Note: the PDK is modified. The flow below ran on IHP SG13G2 with a modified .lib file, in which the cells' delays, pin capacitances and power were randomly rescaled. The results are therefore not those of the original IHP SG13G2. The other PDK files (.lef, .gds, wire RC) are unchanged.

File: config.mk
export PLATFORM = ihp-sg13g2
export DESIGN_NAME = descriptor_reader
export DESIGN_NICKNAME = d
export VERILOG_FILES = /design/src/rtl/descriptor_reader.sv
export SDC_FILE = /design/constraint.sdc
export NUM_CORES = 1
export LEC_CHECK = 0
export BUFFER_PORTS_ARGS = -buffer_cell sg13g2_buf_2
export CORE_UTILIZATION = 51
export CTS_CLUSTER_DIAMETER = 60
export CTS_CLUSTER_SIZE = 7
export DETAILED_ROUTE_END_ITERATION = 12
export GPL_TIMING_DRIVEN = 0
export HOLD_SLACK_MARGIN = 0.06
export LIB_FILES = /design/modified/sg13g2_stdcell_typ_1p20V_25C.lib
export PLACE_DENSITY = 0.82
export SYNTH_ARGS = -nofsm -noshare
export SYNTH_HDL_FRONTEND = slang
export SYNTH_SLANG_ARGS = --single-unit
export TNS_END_PERCENT = 1
File: constraint.sdc
create_clock -name clk -period 1.3 [get_ports clk]
set_clock_uncertainty 0.1 [all_clocks]
set_input_delay 0.26 -clock clk [delete_from_list [all_inputs] [get_ports clk]]
set_output_delay 0.26 -clock clk [all_outputs]
set_load 0.1 [all_outputs]
File: src/rtl/descriptor_reader.sv
// Drains the descriptor BRAM and streams each histogram word as bytes, MSB first.
// Optional DESC_CHECKSUM_EN appends a running XOR byte after the last data byte.
module descriptor_reader #(
  parameter int NUMBER_DESCRIPTORS = 4000,
  parameter int PATCH_SIZE         = 4,
  parameter int BRAM_LATENCY       = 2
) (
  input  logic                                                clk,
  input  logic                                                rst_in,
  input  logic                                                start,
  input  logic [$clog2(NUMBER_DESCRIPTORS+1)-1:0]             desc_count,
  output logic [$clog2(NUMBER_DESCRIPTORS)-1:0]               desc_read_addr,
  input  logic [($clog2(PATCH_SIZE/2*PATCH_SIZE/2)+1)*8-1:0]  desc_in,
  output logic [7:0]                                          out_data,
  output logic                                                out_valid,
  input  logic                                                out_ready,
  output logic                                                out_last,
  output logic                                                busy,
  output logic                                                reader_done
);
  localparam int AW         = $clog2(NUMBER_DESCRIPTORS);
  localparam int CW         = $clog2(NUMBER_DESCRIPTORS+1);
  localparam int DESC_WIDTH = ($clog2(PATCH_SIZE/2*PATCH_SIZE/2)+1)*8;
  localparam int NBYTES     = DESC_WIDTH/8;
  localparam int BW         = $clog2(NBYTES+1);
  localparam int LW         = $clog2(BRAM_LATENCY+1);

  typedef enum logic [2:0] {ST_IDLE, ST_FETCH, ST_WAIT, ST_SEND, ST_DONE} state_t;

  state_t                state, state_next;
  logic [CW-1:0]         count, count_next, count_clamped;
  logic [AW-1:0]         addr, addr_next;
  logic [LW-1:0]         lat_cnt, lat_cnt_next;
  logic [DESC_WIDTH-1:0] word, word_next;
  logic [BW-1:0]         byte_idx, byte_idx_next;
  logic                  done_q;
  logic                  last_word;
`ifdef DESC_CHECKSUM_EN
  logic [7:0]            csum, csum_next;
`endif

  assign count_clamped = (desc_count > CW'(NUMBER_DESCRIPTORS)) ? CW'(NUMBER_DESCRIPTORS) : desc_count;
  assign last_word     = ((CW+1)'(addr) + (CW+1)'(1)) >= (CW+1)'(count);

  always_ff @(posedge clk or posedge rst_in) begin
    if (rst_in) begin
      state    <= ST_IDLE;
      count    <= '0;
      addr     <= '0;
      lat_cnt  <= '0;
      word     <= '0;
      byte_idx <= '0;
      done_q   <= 1'b0;
`ifdef DESC_CHECKSUM_EN
      csum     <= '0;
`endif
    end else begin
      state    <= state_next;
      count    <= count_next;
      addr     <= addr_next;
      lat_cnt  <= lat_cnt_next;
      word     <= word_next;
      byte_idx <= byte_idx_next;
      done_q   <= (state == ST_DONE);
`ifdef DESC_CHECKSUM_EN
      csum     <= csum_next;
`endif
    end
  end

  // lat_cnt counts cycles since the address last changed; FETCH is one of them,
  // so WAIT lasts one cycle longer after start than between words.
  always_comb begin
    state_next    = state;
    count_next    = count;
    addr_next     = addr;
    lat_cnt_next  = lat_cnt;
    word_next     = word;
    byte_idx_next = byte_idx;
`ifdef DESC_CHECKSUM_EN
    csum_next     = csum;
`endif
    case (state)
      ST_IDLE: begin
        if (start) begin
          count_next   = count_clamped;
          addr_next    = '0;
          lat_cnt_next = '0;
`ifdef DESC_CHECKSUM_EN
          csum_next    = '0;
          if (count_clamped == '0) begin
            byte_idx_next = BW'(NBYTES);
            state_next    = ST_SEND;
          end else begin
            state_next = ST_WAIT;
          end
`else
          state_next = (count_clamped == '0) ? ST_DONE : ST_WAIT;
`endif
        end
      end
      ST_FETCH: begin
        lat_cnt_next = lat_cnt + 1'b1;
        state_next   = ST_WAIT;
      end
      ST_WAIT: begin
        if (lat_cnt == LW'(BRAM_LATENCY)) begin
          word_next     = desc_in;
          byte_idx_next = '0;
          state_next    = ST_SEND;
        end else begin
          lat_cnt_next = lat_cnt + 1'b1;
        end
      end
      ST_SEND: begin
        if (out_ready) begin
          word_next     = word << 8;
          byte_idx_next = byte_idx + 1'b1;
`ifdef DESC_CHECKSUM_EN
          csum_next     = csum ^ out_data;
          if (byte_idx == BW'(NBYTES)) begin
            state_next = ST_DONE;
          end else if (byte_idx == BW'(NBYTES-1) && !last_word) begin
            addr_next    = addr + 1'b1;
            lat_cnt_next = '0;
            state_next   = ST_FETCH;
          end
`else
          if (byte_idx == BW'(NBYTES-1)) begin
            if (last_word) begin
              state_next = ST_DONE;
            end else begin
              addr_next    = addr + 1'b1;
              lat_cnt_next = '0;
              state_next   = ST_FETCH;
            end
          end
`endif
        end
      end
      ST_DONE:  state_next = ST_IDLE;
      default:  state_next = ST_IDLE;
    endcase
  end

  assign desc_read_addr = addr;
  assign out_valid      = (state == ST_SEND);
  assign busy           = (state != ST_IDLE);
  assign reader_done    = done_q;
`ifdef DESC_CHECKSUM_EN
  assign out_data = (byte_idx == BW'(NBYTES)) ? csum : word[DESC_WIDTH-1 -: 8];
  assign out_last = out_valid && last_word && (byte_idx == BW'(NBYTES));
`else
  assign out_data = word[DESC_WIDTH-1 -: 8];
  assign out_last = out_valid && last_word && (byte_idx == BW'(NBYTES-1));
`endif

endmodule
File: ihp-sg13g2_excerpts/config.mk
# Some lines of ihp-sg13g2/config.mk
# A value set with ?= is a default, which the design's own settings replace.
export DONT_USE_CELLS += \
sg13g2_lgcp_1 \
sg13g2_sighold \
sg13g2_slgcp_1 \
sg13g2_dfrbp_2
export IO_PLACER_V ?= Metal2
export IO_PLACER_H ?= Metal3
export MIN_ROUTING_LAYER    ?= Metal2
export MAX_ROUTING_LAYER    ?= Metal5
File: ihp-sg13g2_excerpts/tech.lef
# Some lines of ihp-sg13g2/lef/sg13g2_tech.lef
LAYER Metal1
  TYPE ROUTING ;
  DIRECTION HORIZONTAL ;
  PITCH 0.42 ;
  WIDTH 0.16 ;
END Metal1
LAYER Metal2
  TYPE ROUTING ;
  DIRECTION VERTICAL ;
  PITCH 0.48 ;
  WIDTH 0.20 ;
END Metal2
LAYER Metal3
  TYPE ROUTING ;
  DIRECTION HORIZONTAL ;
  PITCH 0.42 ;
  WIDTH 0.20 ;
END Metal3
LAYER Metal4
  TYPE ROUTING ;
  DIRECTION VERTICAL ;
  PITCH 0.48 ;
  WIDTH 0.20 ;
END Metal4
LAYER Metal5
  TYPE ROUTING ;
  DIRECTION HORIZONTAL ;
  PITCH 0.42 ;
  WIDTH 0.20 ;
END Metal5
# Some lines of ihp-sg13g2/lef/sg13g2_stdcell.lef
SITE CoreSite
  CLASS CORE ;
  SIZE 0.48 BY 3.78 ;
END CoreSite
File: ihp-sg13g2_excerpts/setRC.tcl
# Some lines of ihp-sg13g2/setRC.tcl
# Resistance in kohm and capacitance in pF, per um of wire. Final timing uses extracted values instead.
set_layer_rc -layer Metal2 -resistance 2.53519E-03 -capacitance 1.69121E-04
set_layer_rc -layer Metal3 -resistance 1.54329E-03 -capacitance 1.82832E-04
set_layer_rc -layer Metal4 -resistance 6.31424E-04 -capacitance 1.66454E-04
set_layer_rc -layer Metal5 -resistance 6.84051E-04 -capacitance 8.57431E-05
set_wire_rc -signal -resistance 2.07259E-03 -capacitance 1.73072E-04
set_wire_rc -clock -resistance 2.48603E-03 -capacitance 1.44812E-04
File: ihp-sg13g2_excerpts/modified/cells.lib
/* modified .lib: these are not the original PDK's values */
/* Excerpt of the modified library that the flow read. It holds, for a selection of cell families,
   the type with the most instances after synthesis (run 1). It also covers part of the worst setup
   path after layout (run 1). Delay tables are given for some arcs of that path, cut to the rows and
   columns near its slews and loads. Of an arc's conditions, only those that set its delay on the
   path are kept. The other tables are samples, cut to their first index points. Everything else is
   left out. */
/* /design/modified/sg13g2_stdcell_typ_1p20V_25C.lib (modified) */
library (sg13g2_stdcell_typ_1p20V_25C) {
  delay_model : table_lookup;
  capacitive_load_unit (1,pf);
  leakage_power_unit : "1pW";
  time_unit : "1ns";
  voltage_unit : "1V";
  nom_voltage : 1.2;
  power_lut_template (POWER_7x7ds1) {
    variable_1 : input_transition_time;
    variable_2 : total_output_net_capacitance;
  }
  lu_table_template (TIMING_DELAY_7x7ds1) {
    variable_1 : input_net_transition;
    variable_2 : total_output_net_capacitance;
  }
  power_lut_template (passive_POWER_7x1ds1) {
    variable_1 : input_transition_time;
  }
  cell (sg13g2_a21oi_1) {
    area : 9.072;
    cell_leakage_power : 160.268;
    pin (Y) {
      direction : "output";
      function : "!((A1*A2)+B1)";
      internal_power () {
        related_pin : "B1";
        rise_power (POWER_7x7ds1) {
          index_1 ("0.0186, 0.0966");
          index_2 ("0.001, 0.0234");
          values ( \
            "0.00231502, 0.00277691", \
            "0.00225366, 0.00252001" \
          );
        }
      }
    }
    pin (A1) {
      direction : "input";
      capacitance : 0.00319476;
    }
    pin (A2) {
      direction : "input";
      capacitance : 0.00323246;
    }
    pin (B1) {
      direction : "input";
      capacitance : 0.00305099;
    }
  }
  cell (sg13g2_a221oi_1) {
    area : 14.5152;
    pin (Y) {
      direction : "output";
      function : "!((A1*A2)+(B1*B2)+C1)";
      timing () {
        related_pin : "A1";
        timing_sense : negative_unate;
        timing_type : combinational;
        when : "(A2 * B1 * !B2 * !C1)";
        cell_rise (TIMING_DELAY_7x7ds1) {
          index_1 ("0.0186, 0.0966");
          index_2 ("0.001, 0.0234, 0.039");
          values ( \
            "0.0576666, 0.165969, 0.240257", \
            "0.072974, 0.182412, 0.256885" \
          );
        }
      }
    }
    pin (A1) {
      direction : "input";
      capacitance : 0.00314454;
    }
    pin (A2) {
      direction : "input";
      capacitance : 0.00318262;
    }
    pin (B1) {
      direction : "input";
      capacitance : 0.0031;
    }
    pin (B2) {
      direction : "input";
      capacitance : 0.00320183;
    }
    pin (C1) {
      direction : "input";
      capacitance : 0.00302725;
    }
  }
  cell (sg13g2_and2_1) {
    area : 9.072;
    cell_leakage_power : 99.0792;
    pin (X) {
      direction : "output";
      function : "(A*B)";
    }
    pin (A) {
      direction : "input";
      capacitance : 0.00292394;
    }
    pin (B) {
      direction : "input";
      capacitance : 0.00291654;
    }
  }
  cell (sg13g2_and4_1) {
    area : 14.5152;
    pin (X) {
      direction : "output";
      function : "(A*B*C*D)";
      timing () {
        related_pin : "C";
        timing_sense : positive_unate;
        timing_type : combinational;
        cell_rise (TIMING_DELAY_7x7ds1) {
          index_1 ("0.0186, 0.0966, 0.174");
          index_2 ("0.001, 0.0234, 0.039");
          values ( \
            "0.0786927, 0.126957, 0.153127", \
            "0.0951113, 0.143544, 0.169898", \
            "0.107625, 0.156724, 0.183149" \
          );
        }
      }
    }
    pin (A) {
      direction : "input";
      capacitance : 0.00272524;
    }
    pin (B) {
      direction : "input";
      capacitance : 0.00287016;
    }
    pin (C) {
      direction : "input";
      capacitance : 0.00286487;
    }
    pin (D) {
      direction : "input";
      capacitance : 0.00287402;
    }
  }
  cell (sg13g2_buf_1) {
    area : 7.2576;
    cell_leakage_power : 150.031;
    pin (X) {
      direction : "output";
      function : "A";
    }
    pin (A) {
      direction : "input";
      capacitance : 0.00178808;
    }
  }
  cell (sg13g2_buf_16) {
    area : 45.36;
    pin (X) {
      direction : "output";
      function : "A";
      timing () {
        related_pin : "A";
        timing_sense : positive_unate;
        timing_type : combinational;
        cell_rise (TIMING_DELAY_7x7ds1) {
          index_1 ("0.0186, 0.0966");
          index_2 ("0.001, 0.3744");
          values ( \
            "0.0436563, 0.101355", \
            "0.0730158, 0.131645" \
          );
        }
      }
    }
    pin (A) {
      direction : "input";
      capacitance : 0.0134694;
    }
  }
  cell (sg13g2_dfrbpq_1) {
    area : 48.9888;
    cell_leakage_power : 775.984;
    pin (Q) {
      direction : "output";
      function : "IQ";
    }
    pin (CLK) {
      direction : "input";
      capacitance : 0.00293586;
      internal_power () {
        rise_power (passive_POWER_7x1ds1) {
          index_1 ("0.0186, 0.0966, 0.174");
          values ( \
            "0.0190005, 0.0183361, 0.0183815" \
          );
        }
      }
    }
    pin (D) {
      direction : "input";
      capacitance : 0.0015048;
    }
    pin (RESET_B) {
      direction : "input";
      capacitance : 0.00539186;
    }
    ff (IQ,IQN) {
      clear : "RESET_B'";
      clocked_on : "CLK";
      next_state : "D";
    }
  }
  cell (sg13g2_dfrbpq_2) {
    area : 50.8032;
    pin (Q) {
      direction : "output";
      function : "IQ";
      timing () {
        related_pin : "CLK";
        timing_sense : non_unate;
        timing_type : rising_edge;
        cell_rise (TIMING_DELAY_7x7ds1) {
          index_1 ("0.0186, 0.0966");
          index_2 ("0.001, 0.0468, 0.078");
          values ( \
            "0.162455, 0.232068, 0.27432", \
            "0.198877, 0.268481, 0.310702" \
          );
        }
      }
    }
    pin (CLK) {
      direction : "input";
      capacitance : 0.0029458;
    }
    pin (D) {
      direction : "input";
      capacitance : 0.00150868;
    }
    pin (RESET_B) {
      direction : "input";
      capacitance : 0.00543856;
    }
    ff (IQ,IQN) {
      clear : "RESET_B'";
      clocked_on : "CLK";
      next_state : "D";
    }
  }
  cell (sg13g2_inv_1) {
    area : 5.4432;
    cell_leakage_power : 93.8748;
    pin (Y) {
      direction : "output";
      function : "!(A)";
      timing () {
        related_pin : "A";
        timing_sense : negative_unate;
        timing_type : combinational;
        cell_rise (TIMING_DELAY_7x7ds1) {
          index_1 ("0.0186, 0.0966, 0.174");
          index_2 ("0.001, 0.0234, 0.039");
          values ( \
            "0.0133671, 0.055183, 0.0832891", \
            "0.0258917, 0.0827964, 0.112022", \
            "0.0321485, 0.10467, 0.137304" \
          );
        }
      }
    }
    pin (A) {
      direction : "input";
      capacitance : 0.00255203;
    }
  }
  cell (sg13g2_mux2_1) {
    area : 18.144;
    cell_leakage_power : 238.949;
    pin (X) {
      direction : "output";
      function : "(!S*A0)+(S*A1)";
      timing () {
        related_pin : "A0";
        timing_sense : positive_unate;
        timing_type : combinational;
        cell_rise (TIMING_DELAY_7x7ds1) {
          index_1 ("0.0186, 0.0966");
          index_2 ("0.001, 0.0234");
          values ( \
            "0.0692086, 0.131073", \
            "0.100319, 0.162475" \
          );
        }
      }
    }
    pin (A0) {
      direction : "input";
      capacitance : 0.00264152;
    }
    pin (A1) {
      direction : "input";
      capacitance : 0.00274038;
    }
    pin (S) {
      direction : "input";
      capacitance : 0.00479779;
    }
  }
  cell (sg13g2_nand2_1) {
    area : 7.2576;
    cell_leakage_power : 74.746;
    pin (Y) {
      direction : "output";
      function : "!(A*B)";
    }
    pin (A) {
      direction : "input";
      capacitance : 0.0023376;
    }
    pin (B) {
      direction : "input";
      capacitance : 0.00241228;
    }
  }
  cell (sg13g2_nand3_1) {
    area : 9.072;
    pin (Y) {
      direction : "output";
      function : "!(A*B*C)";
      timing () {
        related_pin : "C";
        timing_sense : negative_unate;
        timing_type : combinational;
        cell_fall (TIMING_DELAY_7x7ds1) {
          index_1 ("0.0186, 0.0966, 0.174");
          index_2 ("0.001, 0.0234, 0.039");
          values ( \
            "0.0302901, 0.102032, 0.151285", \
            "0.0439332, 0.118594, 0.168111", \
            "0.0529412, 0.132597, 0.182766" \
          );
        }
      }
    }
    pin (A) {
      direction : "input";
      capacitance : 0.00233261;
    }
    pin (B) {
      direction : "input";
      capacitance : 0.00243769;
    }
    pin (C) {
      direction : "input";
      capacitance : 0.00241313;
    }
  }
  cell (sg13g2_nor2b_1) {
    area : 9.072;
    cell_leakage_power : 147.192;
    pin (Y) {
      direction : "output";
      function : "!(A+!B_N)";
    }
    pin (A) {
      direction : "input";
      capacitance : 0.00295271;
    }
    pin (B_N) {
      direction : "input";
      capacitance : 0.00228859;
    }
  }
  cell (sg13g2_nor3_2) {
    area : 16.3296;
    pin (Y) {
      direction : "output";
      function : "!(A+B+C)";
      timing () {
        related_pin : "A";
        timing_sense : negative_unate;
        timing_type : combinational;
        cell_rise (TIMING_DELAY_7x7ds1) {
          index_1 ("0.0186, 0.0966, 0.174");
          index_2 ("0.001, 0.0468");
          values ( \
            "0.0586491, 0.230591", \
            "0.0797079, 0.253572", \
            "0.092211, 0.271831" \
          );
        }
      }
    }
    pin (A) {
      direction : "input";
      capacitance : 0.00581729;
    }
    pin (B) {
      direction : "input";
      capacitance : 0.00580932;
    }
    pin (C) {
      direction : "input";
      capacitance : 0.00562757;
    }
  }
  cell (sg13g2_o21ai_1) {
    area : 9.072;
    cell_leakage_power : 153.234;
    pin (Y) {
      direction : "output";
      function : "!((A1+A2)*B1)";
      timing () {
        related_pin : "A1";
        timing_sense : negative_unate;
        timing_type : combinational;
        cell_rise (TIMING_DELAY_7x7ds1) {
          index_1 ("0.0186, 0.0966, 0.174");
          index_2 ("0.001, 0.0234");
          values ( \
            "0.0541416, 0.181138", \
            "0.0772321, 0.207386", \
            "0.092246, 0.22985" \
          );
        }
      }
      internal_power () {
        related_pin : "B1";
        rise_power (POWER_7x7ds1) {
          index_1 ("0.0186, 0.0966, 0.174");
          index_2 ("0.001, 0.0234, 0.039");
          values ( \
            "0.00229577, 0.00299195, 0.00298162", \
            "0.00208786, 0.002672, 0.00272482", \
            "0.00228886, 0.0024759, 0.00266074" \
          );
        }
      }
    }
    pin (A1) {
      direction : "input";
      capacitance : 0.00333783;
    }
    pin (A2) {
      direction : "input";
      capacitance : 0.00330719;
    }
    pin (B1) {
      direction : "input";
      capacitance : 0.00317753;
    }
  }
  cell (sg13g2_or2_1) {
    area : 9.072;
    cell_leakage_power : 117.193;
    pin (X) {
      direction : "output";
      function : "(A+B)";
      timing () {
        related_pin : "B";
        timing_sense : positive_unate;
        timing_type : combinational;
        cell_fall (TIMING_DELAY_7x7ds1) {
          index_1 ("0.0186, 0.0966");
          index_2 ("0.001, 0.0234, 0.039");
          values ( \
            "0.0705334, 0.123652, 0.153054", \
            "0.0967411, 0.150569, 0.180238" \
          );
        }
      }
    }
    pin (A) {
      direction : "input";
      capacitance : 0.00229594;
    }
    pin (B) {
      direction : "input";
      capacitance : 0.00213632;
    }
  }
  cell (sg13g2_xnor2_1) {
    area : 14.5152;
    cell_leakage_power : 146.075;
    pin (Y) {
      direction : "output";
      function : "!(A^B)";
      timing () {
        related_pin : "A";
        timing_sense : non_unate;
        timing_type : combinational;
        cell_fall (TIMING_DELAY_7x7ds1) {
          index_1 ("0.0186, 0.0966");
          index_2 ("0.001, 0.0234");
          values ( \
            "0.0334268, 0.0991564", \
            "0.053238, 0.124568" \
          );
        }
      }
    }
    pin (A) {
      direction : "input";
      capacitance : 0.00579044;
    }
    pin (B) {
      direction : "input";
      capacitance : 0.00524096;
    }
  }
}
# results with the modified .lib
-- Cells and area after synthesis (run 1), for the excerpt's cell types
- instances and area (cell type ; number ; total area (um^2)):
    dfrbpq_1 ; 56 ; 2743.4
    o21ai_1 ; 43 ; 390.1
    nand2_1 ; 36 ; 261.3
    inv_1 ; 34 ; 185.1
    a21oi_1 ; 32 ; 290.3
    buf_1 ; 25 ; 181.4
    nor2b_1 ; 24 ; 217.7
    and2_1 ; 10 ; 90.7
    mux2_1 ; 9 ; 163.3
    nand3_1 ; 7 ; 63.5
    xnor2_1 ; 4 ; 58.1
    a221oi_1 ; 3 ; 43.5
    and4_1 ; 3 ; 43.5
    or2_1 ; 3 ; 27.2
    nor3_2 ; 1 ; 16.3
    types not in the excerpt (14) ; 99 ; 1057.2
    all cells ; 389 ; 5832.7

-- Slew, load and delay along the final worst setup path (run 1)
Loads are pin plus wire capacitance. Wire resistance can move a delay away from a plain table lookup.
- path type: register to output
- launch clock arrival: 0.1679 ns
- arc by arc (cell type ; timing arc ; edge in and out ; wire delay to the input (ns) ; slew at the input (ns) ; fanout ; output load (pF) ; cell delay (ns)):
    dfrbpq_2 ; CLK to Q ; rise to rise ; 0.0000 ; 0.0395 ; 2 ; 0.0134 ; 0.1910
    buf_8 ; A to X ; rise to rise ; 0.0003 ; 0.0395 ; 7 ; 0.0229 ; 0.0581
    nand3_1 ; C to Y ; rise to fall ; 0.0004 ; 0.0198 ; 1 ; 0.0075 ; 0.0512
    buf_8 ; A to X ; fall to fall ; 0.0001 ; 0.0458 ; 4 ; 0.0264 ; 0.0662
    or2_1 ; B to X ; fall to fall ; 0.0004 ; 0.0201 ; 2 ; 0.0100 ; 0.0922
    nor2_2 ; B to Y ; fall to rise ; 0.0001 ; 0.0383 ; 1 ; 0.0079 ; 0.0489
    xnor2_1 ; A to Y ; rise to fall ; 0.0001 ; 0.0444 ; 2 ; 0.0065 ; 0.0565
    buf_2 ; A to X ; fall to fall ; 0.0000 ; 0.0400 ; 3 ; 0.0118 ; 0.0667
    a221oi_1 ; A1 to Y ; fall to rise ; 0.0001 ; 0.0241 ; 1 ; 0.0043 ; 0.0749
    and4_1 ; C to X ; rise to rise ; 0.0000 ; 0.0659 ; 2 ; 0.0096 ; 0.1071
    or2_1 ; A to X ; rise to rise ; 0.0001 ; 0.0360 ; 1 ; 0.0115 ; 0.0784
    buf_8 ; A to X ; rise to rise ; 0.0002 ; 0.0456 ; 2 ; 0.0213 ; 0.0599
    buf_16 ; A to X ; rise to rise ; 0.0003 ; 0.0194 ; 2 ; 0.0217 ; 0.0471
    nand2_2 ; B to Y ; rise to fall ; 0.0006 ; 0.0151 ; 2 ; 0.0105 ; 0.0281
    nor3_2 ; A to Y ; fall to rise ; 0.0002 ; 0.0309 ; 1 ; 0.0095 ; 0.0940
    buf_8 ; A to X ; rise to rise ; 0.0001 ; 0.0813 ; 1 ; 0.1053 ; 0.0981
- data arrival time: 1.3915 ns
- data required time: 0.9400 ns
- path slack: -0.4515 ns

# results with the modified .lib
==> reports/qor.txt, run 1 <==
IO Count: 64
routed length on Metal4: 1060 µm
row count: 27
Die X: 142 µm
fmax: 571 MHz
final core occ: 67.0%
total CTS buffers: 9
Max H-tree Level: 3
Seq cells post-synth: 56
Power Total: 0.0104 W
clk root buf: buf_4
most common cell after layout, fill and taps aside: buf_2
final worst slack: -0.451 ns
largest net degree at the start of global routing: 9
Yosys top cell by area: dfrbpq_1
Yosys top cell area share: 47.0%
Worst Setup Start Kind: register
Pre-antenna DRT Iters: 5
Filler Cell Count: 560
crit path kind: register to output pin
worst setup path endpoint: out_last
Vias: 3248
setup slack, reg-to-reg: -0.36 ns
Critical Path Fanout Max: 7
Setup crit end kind: output pin
WL final: 13100 µm
register area share after synthesis: 47.0%
CP Depth: 15
synthesized cell area: 5830 µm²
critical path's slowest cell: dfrbpq_2
post-route ant nets: 0
WP data required: 0.94 ns
CP top delay family: simple AND/OR/NAND/NOR gates
CTS tree: built
vias in the first global route: 3109
Clock Pin Slew Worst Setup and Hold Paths: 0.04 ns
synthesis-to-finish area growth: 24.8%
Avg Inst Size Synth: 15.0 µm²
Core Box Area: 10900 µm²
synth top area cells: dfrbpq_1 (47%), o21ai_1 (6.7%), a21oi_1 (5.0%)
end of the worst register-to-register path: desc_read_addr[6]$_DFFE_PP0P_
Worst-Skew Late Latency: 0.17 ns
CP dominant cell by count: buf_8
Cells after Synth: 389
Buffers & Inverters on Critical Path: 6
slew at the pin closest to its max-slew limit: 0.209 ns
diode count: 0
CP max stage delay: 0.19 ns
grt ovf: 0
RSZ-0062 raised after global routing: true
placer congestion estimate: 0.544
worst r2r src: desc_read_addr[0]$_DFFE_PP0P_
pins over their slew limit: 0
Leakage: 309 nW
HP Class: input pin to register
reg2reg path depth: 23
DRT iter0 DRCs: 345
# Taps: 0
synthesis warning total: 1
routed length per instance: 24.9 µm
port buffer count: 63
DRC: 0
total track usage: 8.96%
Max-Cap Viols: 0
Power Density: 1430 nW/µm²
Final setup violation count: 17
worst-path cell chain: buf_8 -> nand3_1 -> buf_8 -> or2_1 -> nor2_2 -> xnor2_1 -> buf_2 -> a221oi_1 -> and4_1 -> or2_1 -> buf_8 -> buf_16 -> nand2_2 -> nor3_2 -> buf_8
Hold Fails Final Rpt: 0
Detail Route Metal3 WL: 5330 µm
most frequent cells in the layout: buf_2 (75), buf_1 (73), dfrbpq_1 (52)
post-layout minimum cycle time: 1.75 ns
max-fanout violation count: 0
Peak supply drop: 0.0181 V
initial antenna violation count: 0
die height: 142 µm
Yosys cell types: 29
routed length on Metal2: 6710 µm
DP Wirelength: 9540 µm
failing checks: negative setup slack
fin crit share: 135%
vias per cell: 6.16
die area: 20100 µm²
normalized max-slew margin: 91.7%
clk sinks: 56
nets: 569
post-synth net total: 429
Bufs on Longest Clock Path: 2
status: finished with violations
Initial Util: 53.6%
CP arrival: 1.39 ns
Top FF cell, synth: dfrbpq_1
Worst Setup SP: desc_read_addr[0]$_DFFE_PP0P_
top routing layer in use: Metal4
Hold-fix buffers, CTS: 0
first-pass GRT wire length: 20400 µm
fraction of layout cells with a size suffix above 1: 21.8%
==> synthesized netlist by cell type (all sizes together), types with 4 or more instances <==
| master | number |
|---|---|
| inv | 34 |
| nand3b | 4 |
| buf | 33 |
| nor3 | 7 |
| o21ai | 43 |
| nor2b | 24 |
| dfrbpq | 56 |
| nor4 | 7 |
| nand3 | 7 |
| xnor2 | 4 |
| a21oi | 32 |
| nand2b | 11 |
| nand2 | 36 |
| nand4 | 11 |
| a22oi | 17 |
| a21o | 14 |
| and2 | 10 |
| nor2 | 18 |
| mux2 | 9 |
==> cell families (layout without fill, tap and decap cells) <==
logic type / count (synthesis) / count (layout) / share of synthesized area, %
XOR/XNOR: 4 / 4 / 0.995
buffers and inverters: 67 / 205 / 8.37
AND/OR/NAND/NOR: 144 / 144 / 22.2
multiplexers: 9 / 9 / 2.80
AO/OA/AOI/OAI: 109 / 109 / 18.6
flip-flops: 56 / 56 / 47.0
==> sequential cells by signal (all words and copies together) (netlist names) <==
| register | cells |
|---|---|
| word | 24 |
| lat_cnt | 2 |
| count | 12 |
| reader_done | 1 |
| desc_read_addr | 12 |
| byte_idx | 2 |
| state | 3 |
==> worst register-to-register path, stage by stage, from the launching register on <==
cell and delay, ns:
dfrbpq_2 0.19, buf_8 0.06, nand3_1 0.05, buf_8 0.07, or2_1 0.09, nor2_2 0.05
xnor2_1 0.06, buf_1 0.07, buf_1 0.05, buf_2 0.05, buf_1 0.05, buf_1 0.05
buf_1 0.05, buf_1 0.05, buf_1 0.05, buf_2 0.06, buf_8 0.05, buf_1 0.04
buf_2 0.05, buf_1 0.05, buf_2 0.06, buf_2 0.06, nand2b_1 0.05, o21ai_1 0.04
==> area by class of cell <==
cell class                      instances  area, µm²  area share (%)
Sequential cell                        56       2750            37.8
Multi-Input combinational cell        266       2660            36.5
Timing Repair Buffer                  129       1210            16.6
Buffer                                 33        345            4.73
Inverter                               34        185            2.54
Clock buffer                            9        131            1.79
==> worst min-delay path by stage <==
stage	from	endpoint	slack [ns]	cells past startpoint
2_1_floorplan	word[23]$_DFFE_PP0P_	word[23]$_DFFE_PP0P_	0.12	2
3_3_place_gp	word[23]$_DFFE_PP0P_	word[23]$_DFFE_PP0P_	0.13	2
3_5_place_dp	word[23]$_DFFE_PP0P_	word[23]$_DFFE_PP0P_	0.13	2
4_1_cts	desc_count[1]	count[1]$_DFFE_PP0P_	0.10	3
5_1_grt	desc_count[2]	count[2]$_DFFE_PP0P_	0.09	3
6_report	desc_count[1]	count[1]$_DFFE_PP0P_	0.11	3
==> metal layers <==
metal | up-vias | track usage [%]
Metal1 | 1651 | -
Metal2 | 1450 | 23.6
Metal3 | 147 | 12.8
Metal4 | 0 | 0.808
Metal5 | - | 0
==> timing repair <==
item                                    4_1_cts  5_1_grt
pin swaps                                    19       10
setup buffers                                35       12
endpoints found under the setup margin       26       26
gates resized for setup                      26       19
==> power by group <==
| part | internal, W | switching, W |
|---|---|---|
| Clock | 0.000432 | 0.000361 |
| Combinational | 0.00178 | 0.00207 |
| Sequential | 0.00553 | 0.000265 |
==> per-stage QoR <==
stage,setup WS [ns],setup TNS (ns),area [µm²],instances,hold WS [ns]
6_report,-0.451,-3.85,7280,527,0.113
3_5_place_dp,-0.490,-4.30,6610,476,0.133
3_3_place_gp,-0.248,-11.81,6440,452,0.132
5_1_grt,-0.546,-5.12,7280,527,0.0949
2_1_floorplan,-0.728,-4.72,5870,389,0.122
4_1_cts,-0.377,-2.05,7150,519,0.103
Power figures use the tool's default switching activity.
==> run 2: changes to the inputs <==
ABC_AREA = 1   (was default)
CELL_PAD_IN_SITES_DETAIL_PLACEMENT = 2   (was default)
CELL_PAD_IN_SITES_GLOBAL_PLACEMENT = 2   (was default)
CORE_UTILIZATION = 32   (was 51)
# results with the modified .lib
==> reports/qor.txt, run 2 <==
Hold-fix buffers, CTS: 0 (unchanged)
Filler Cell Count: 1203 (was 560)
register area: 2750 µm² (about the same)
grt ovf: 0 (unchanged)
worst r2r src: desc_read_addr[0]$_DFFE_PP0P_ (unchanged)
Top FF cell, synth: dfrbpq_1 (unchanged)
most frequent cells in the layout: nand2_1 (88), buf_2 (67), inv_1 (66) (was buf_2 (75), buf_1 (73), dfrbpq_1 (52))
CTS tree: built (unchanged)
Reg with most FFs: word (unchanged)
count leader, synth: nand2_1 (was dfrbpq_1)
DRC: 0 (unchanged)
post-layout minimum cycle time: 1.44 ns (was 1.75 ns)
# Taps: 0 (unchanged)
die area: 28200 µm² (was 20100 µm²)
synth cell count leaders: nand2_1 (92), inv_1 (68), dfrbpq_1 (56) (was dfrbpq_1 (56), o21ai_1 (43), nand2_1 (36))
routed length per instance: 27.8 µm (was 24.9 µm)
synth top area cells: dfrbpq_1 (49%), nand2_1 (12%), o21ai_1 (6.9%) (was dfrbpq_1 (47%), o21ai_1 (6.7%), a21oi_1 (5.0%))
initial antenna violation count: 0 (unchanged)
total negative slack: -0.821 ns (was -3.85 ns)
DP Wirelength: 11400 µm (was 9540 µm)
Vias: 2938 (was 3248)
Min-Delay Endpoint: word[0]$_DFFE_PP0P_ (was count[1]$_DFFE_PP0P_)
max reg flops: 24 (unchanged)
Yosys top cell area share: 48.6% (was 47.0%)
fmax: 696 MHz (was 571 MHz)
Clock Pin Slew Worst Setup and Hold Paths: 0.04 ns (about the same)
max-fanout violation count: 0 (unchanged)
Hold Crit Start: desc_in[0] (was desc_count[1])
Peak supply drop: 0.0136 V (was 0.0181 V)
vias per cell: 5.68 (was 6.16)
IO Count: 64 (unchanged)
HP Class: input pin to register (unchanged)
crit path kind: register to output pin (unchanged)
reg2reg path depth: 22 (was 23)
Final setup violation count: 11 (was 17)
largest net degree at the start of global routing: 9 (unchanged)
Final Hold Slack: 0.103 ns (was 0.113 ns)
Leakage: 710 nW (was 309 nW)
Worst Setup Start Kind: register (unchanged)
failing checks: negative setup slack (unchanged)
Initial Util: 33.1% (was 53.6%)
final worst slack: -0.137 ns (was -0.451 ns)
Pre-antenna DRT Iters: 4 (was 5)
clk root buf: buf_4 (unchanged)
synthesized cell area: 5640 µm² (was 5830 µm²)
register area share after synthesis: 48.6% (was 47.0%)
port buffer count: 63 (unchanged)
synthesis-to-finish area growth: 20.4% (was 24.8%)
end of the worst register-to-register path: desc_read_addr[11]$_DFFE_PP0P_ (was desc_read_addr[6]$_DFFE_PP0P_)
setup slack, reg-to-reg: -0.08 ns (was -0.36 ns)
Setup crit end kind: output pin (unchanged)
Max H-tree Level: 3 (unchanged)
total track usage: 7.10% (was 8.96%)
vias in the first global route: 3222 (was 3109)
Power Density: 1420 nW/µm² (was 1430 nW/µm²)
die height: 168 µm (was 142 µm)
WP data required: 0.94 ns (about the same)
status: finished with violations (unchanged)
Bufs on Longest Clock Path: 2 (unchanged)
Avg Inst Size Synth: 14.0 µm² (was 15.0 µm²)
pins over their slew limit: 0 (unchanged)
Core Box Area: 17000 µm² (was 10900 µm²)
clk sinks: 56 (unchanged)
Hold Fails Final Rpt: 0 (unchanged)
synthesis warning total: 1 (unchanged)
post-synth net total: 443 (was 429)
Hold Path Depth: 3 (unchanged)
fin crit share: 111% (was 135%)
post-route ant nets: 0 (unchanged)
Critical Path Fanout Max: 3 (was 7)
WL final: 14400 µm (was 13100 µm)
total CTS buffers: 9 (unchanged)
Die X: 168 µm (was 142 µm)
nets: 559 (was 569)
Worst-Skew Late Latency: 0.18 ns (was 0.17 ns)
Yosys top cell by area: dfrbpq_1 (unchanged)
Max-Cap Viols: 0 (unchanged)
diode count: 0 (unchanged)
Yosys cell types: 23 (was 29)
Seq cells post-synth: 56 (unchanged)
fraction of layout cells with a size suffix above 1: 24.8% (was 21.8%)
Multi-input gate area: 2360 µm² (was 2660 µm²)
first-pass GRT wire length: 22400 µm (was 20400 µm)
Cells after Synth: 403 (was 389)
Power Total: 0.00967 W (was 0.0104 W)
DRT iter0 DRCs: 121 (was 345)
placer congestion estimate: 0.493 (was 0.544)
most common cell after layout, fill and taps aside: nand2_1 (was buf_2)
normalized max-slew margin: 92.1% (was 91.7%)
slew at the pin closest to its max-slew limit: 0.197 ns (was 0.209 ns)
CP arrival: 1.08 ns (was 1.39 ns)
row count: 34 (was 27)
RSZ-0062 raised after global routing: true (unchanged)
-- run 2: cell types whose count changed in the layout (fill, tap and decap cells not counted), moves of 11 or more --
| cell | change |
|---|---|
| a22oi_1 | -16 |
| nand2_2 | +28 |
| nand4_1 | +11 |
| nand2_1 | +54 |
| nand3_1 | +12 |
| a21o_1 | -13 |
| inv_1 | +32 |
| nor2b_1 | -20 |
| buf_1 | -21 |
| a21oi_1 | -22 |
-- run 2: worst max-delay path by stage --
stage                                        startpoint              endpoint  slack (ns)  depth (start not counted)
after global placement                           rst_in  word[20]$_DFFE_PP0P_       -0.28                          2
after floorplan           desc_read_addr[0]$_DFFE_PP0P_              out_last       -0.15                         16
final                     desc_read_addr[0]$_DFFE_PP0P_              out_last       -0.14                         17
after CTS                 desc_read_addr[1]$_DFFE_PP0P_              out_last       -0.12                         15
after global routing      desc_read_addr[0]$_DFFE_PP0P_              out_last       -0.27                         17
after detailed placement  desc_read_addr[0]$_DFFE_PP0P_              out_last       -0.16                         17
-- run 2: layer usage --
layer / vias up / wire length [µm] / GRT usage (%)
Metal5: - / 0 / 0
Metal4: 0 / 147 / 0
Metal3: 28 / 5650 / 10.2
Metal2: 1355 / 8600 / 19.3
Metal1: 1555 / - / -
-- run 2: layout make-up --
type                            instances  area share, %
Buffer                                 20           2.40
Clock buffer                            9           1.92
Inverter                               73           6.09
Multi-Input combinational cell        254           34.7
Sequential cell                        56           40.5
Timing Repair Buffer                  105           14.4
-- run 2: critical path: stages (launching register included) --
cell and delay, ns:
dfrbpq_2 0.19, nand4_1 0.08, inv_1 0.03, nand4_1 0.08, buf_2 0.08, nand2b_1 0.02
nand2_2 0.03, and2_1 0.04, a21oi_2 0.03, nand2_1 0.03, nand2_1 0.02, nand2_1 0.03
nand2_2 0.02, nand2_2 0.02, nand2_2 0.02, nand4_1 0.09, inv_4 0.03, buf_16 0.06
-- run 2: logic make-up after synthesis --
kind of cell	after synthesis	share of synthesized area [%]
buf+inv	93	10.1
simple gates	186	28.6
flops	56	48.6
compound gates	58	9.52
mux	10	3.22
-- run 2: what timing repair did --
| item | in CTS | in global routing |
|---|---|---|
| resized for setup | 15 | 12 |
| pin swaps | 5 | 2 |
| setup buffers | 15 | 6 |
| hold endpoints to repair | 0 | 0 |
| endpoints found under the setup margin | 10 | 14 |
-- run 2: power breakdown --
| part | internal [W] | switching, W |
|---|---|---|
| Combinational | 0.00136 | 0.00176 |
| Sequential | 0.00555 | 0.000185 |
| Clock | 0.000433 | 0.000381 |
| Total | 0.00734 | 0.00232 |
-- run 2: metrics by stage --
stage / instance area (µm²) / setup WS, ns / utilization [%] / cells
floorplan: 5650 / -0.151 / - / 403
global placement: 6220 / -0.281 / 36.5 / 466
detailed placement: 6370 / -0.159 / 37.4 / 487
CTS: 6690 / -0.120 / 39.3 / 511
global route: 6790 / -0.271 / 39.9 / 517
finish: 6790 / -0.137 / 39.9 / 517
==> run 3: changes to the inputs <==
ABC_AREA = default   (was 1)
CORE_UTILIZATION = 33   (was 32)
PLACE_DENSITY = 0.83   (was 0.82)
SKIP_CTS_REPAIR_TIMING = 1   (was default)
# results with the modified .lib
==> reports/qor.txt, run 3 (same netlist as run 1, synthesis figures left out) <==
P_sw: 0.00284 W (was 0.00232 W)
sequential power share: 54.6% (was 59.3%)
WL final: 15400 µm (was 14400 µm)
switching power share of the total: 26.6% (was 24.0%)
crit path kind: register to output pin (unchanged)
end of the worst register-to-register path: desc_read_addr[2]$_DFFE_PP0P_ (was desc_read_addr[11]$_DFFE_PP0P_)
Die X: 168 µm (about the same)
Critical Path Fanout Max: 6 (was 3)
vias in the first global route: 3354 (was 3222)
largest net degree at the start of global routing: 9 (unchanged)
status: finished with violations (unchanged)
DRC: 0 (unchanged)
diode count: 0 (unchanged)
worst r2r src: desc_read_addr[0]$_DFFE_PP0P_ (unchanged)
Worst-Skew Late Latency: 0.18 ns (about the same)
clk root buf: buf_4 (unchanged)
DP Wirelength: 11800 µm (was 11400 µm)
die area: 28200 µm² (about the same)
IO Count: 64 (unchanged)
Max-Cap Viols: 0 (unchanged)
Leakage: 702 nW (was 710 nW)
Worst Setup Start Kind: register (unchanged)
critical path's slowest cell: dfrbpq_2 (unchanged)
Reg with most FFs: word (unchanged)
CP arrival: 1.44 ns (was 1.08 ns)
Min-Delay Endpoint: count[2]$_DFFE_PP0P_ (was word[0]$_DFFE_PP0P_)
total CTS buffers: 9 (unchanged)
CP dominant cell by count: buf_8 (was nand2_2)
most common cell after layout, fill and taps aside: buf_2 (was nand2_1)
final worst slack: -0.502 ns (was -0.137 ns)
DRT iter0 DRCs: 169 (was 121)
setup slack, reg-to-reg: -0.30 ns (was -0.08 ns)
Setup crit end kind: output pin (unchanged)
total negative slack: -3.56 ns (was -0.821 ns)
port buffer count: 63 (unchanged)
combinational power share: 37.7% (was 32.3%)
post-route ant nets: 0 (unchanged)
fraction of layout cells with a size suffix above 1: 22.1% (was 24.8%)
Clock Pin Slew Worst Setup and Hold Paths: 0.04 ns (about the same)
Detail Route Metal3 WL: 6270 µm (was 5650 µm)
clk sinks: 56 (unchanged)
CP max stage delay: 0.19 ns (about the same)
max-fanout violation count: 0 (unchanged)
vias per cell: 6.24 (was 5.68)
Hold Fails Final Rpt: 0 (unchanged)
RSZ-0062 raised after global routing: true (unchanged)
most frequent cells in the layout: buf_2 (67), buf_1 (56), dfrbpq_1 (49) (was nand2_1 (88), buf_2 (67), inv_1 (66))
fmax: 555 MHz (was 696 MHz)
initial antenna violation count: 0 (unchanged)
Final setup violation count: 17 (was 11)
final core occ: 41.8% (was 39.9%)
Clock power frac: 7.7% (was 8.4%)
Bufs on Longest Clock Path: 2 (unchanged)
reg2reg path depth: 15 (was 22)
total track usage: 7.21% (was 7.10%)
normalized max-slew margin: 91.6% (was 92.1%)
pins over their slew limit: 0 (unchanged)
Core Box Area: 17000 µm² (unchanged)
synthesis-to-finish area growth: 21.9% (was 20.4%)
routed length per instance: 30.6 µm (was 27.8 µm)
Vias: 3138 (was 2938)
Place WS: -0.635 ns (was -0.159 ns)
Filler Cell Count: 1180 (was 1203)
Power Internal: 0.00781 W (was 0.00734 W)
nets: 545 (was 559)
Hold Crit Start: desc_count[2] (was desc_in[0])
failing checks: negative setup slack (unchanged)
Power Density: 1500 nW/µm² (was 1420 nW/µm²)
HP Class: input pin to register (unchanged)
Initial Util: 34.3% (was 33.1%)
grt ovf: 0 (unchanged)
# Taps: 0 (unchanged)
Peak supply drop: 0.0157 V (was 0.0136 V)
WP data required: 0.94 ns (about the same)
Pre-antenna DRT Iters: 4 (unchanged)
row count: 34 (unchanged)
Hold Path Depth: 3 (unchanged)
Max H-tree Level: 3 (unchanged)
placer congestion estimate: 0.488 (was 0.493)
routed length on Metal4: 194 µm (was 147 µm)
die height: 168 µm (about the same)
post-layout minimum cycle time: 1.80 ns (was 1.44 ns)
fin crit share: 139% (was 111%)
CTS tree: built (unchanged)
first-pass GRT wire length: 23000 µm (was 22400 µm)
slew at the pin closest to its max-slew limit: 0.210 ns (was 0.197 ns)
max reg flops: 24 (unchanged)
routed length on Metal2: 8940 µm (was 8600 µm)
worst-path cell chain: buf_8 -> nand3_1 -> buf_8 -> or2_1 -> nor2_2 -> xnor2_1 -> o21ai_1 -> and4_1 -> or2_1 -> buf_8 -> buf_16 -> nand2_2 -> nor3_2 -> buf_8 (was nand4_1 -> inv_1 -> nand4_1 -> buf_2 -> nand2b_1 -> nand2_2 -> and2_1 -> a21oi_2 -> nand2_1 -> nand2_1 -> nand2_1 -> nand2_2 -> nand2_2 -> nand2_2 -> nand4_1 -> inv_4 -> buf_16)
-- run 3: worst max-delay path: cells and delay by family, from the launching register on --
kind / cells / cell delay, ns
AOI/OAI and AO/OA: 1 / 0.11
xor gates and xnor gates: 1 / 0.10
and+or+nand+nor: 7 / 0.54
DFF: 1 / 0.19
buffers and inverters: 5 / 0.34
-- run 3: power by group through the flow --
| stage | Clock [W] | Combinational, W | Sequential [W] |
|---|---|---|---|
| finish | 0.000821 | 0.00402 | 0.00582 |
| floorplan | 0 | 0.00238 | 0.00604 |
| global placement | 0 | 0.00333 | 0.00581 |
| detailed placement | 0 | 0.00359 | 0.00584 |
| global route | 0.000914 | 0.00431 | 0.00587 |
| CTS | 0.000844 | 0.00360 | 0.00579 |
-- run 3: layer usage --
layer   part of all wire (%)  GRT usage (%)
Metal5                     0              0
Metal4                   1.3         0.0969
Metal3                    41           10.5
Metal2                    58           19.2
-- run 3: worst max path at each step --
stage / start / to / slack, ns / depth (start not counted)
global placement: desc_read_addr[4]$_DFFE_PP0P_ / out_last / -0.35 / 12
CTS: desc_read_addr[4]$_DFFE_PP0P_ / out_last / -0.85 / 14
finish: desc_read_addr[0]$_DFFE_PP0P_ / out_last / -0.50 / 14
detailed placement: desc_read_addr[4]$_DFFE_PP0P_ / out_last / -0.64 / 14
floorplan: desc_read_addr[0]$_DFFE_PP0P_ / out_last / -0.73 / 12
global route: desc_read_addr[2]$_DFFE_PP0P_ / out_last / -0.63 / 14
-- run 3: per-stage QoR --
stage,hold slack [ns],area [µm²],power [W],instances
CTS,0.0949,6740,0.0102,485
global route,0.0839,7110,0.0111,503
global placement,0.131,6440,0.00915,452
detailed placement,0.138,6610,0.00943,476
finish,0.106,7110,0.0107,503
floorplan,0.122,5870,0.00842,389
-- run 3: cell type report --
class	instances	area (µm²)	share of cell area [%]
Buffer	32	350	4.93
Clock buffer	9	131	1.84
Inverter	34	185	2.60
Multi-Input combinational cell	266	2650	37.3
Sequential cell	56	2760	38.8
Timing Repair Buffer	106	1030	14.5
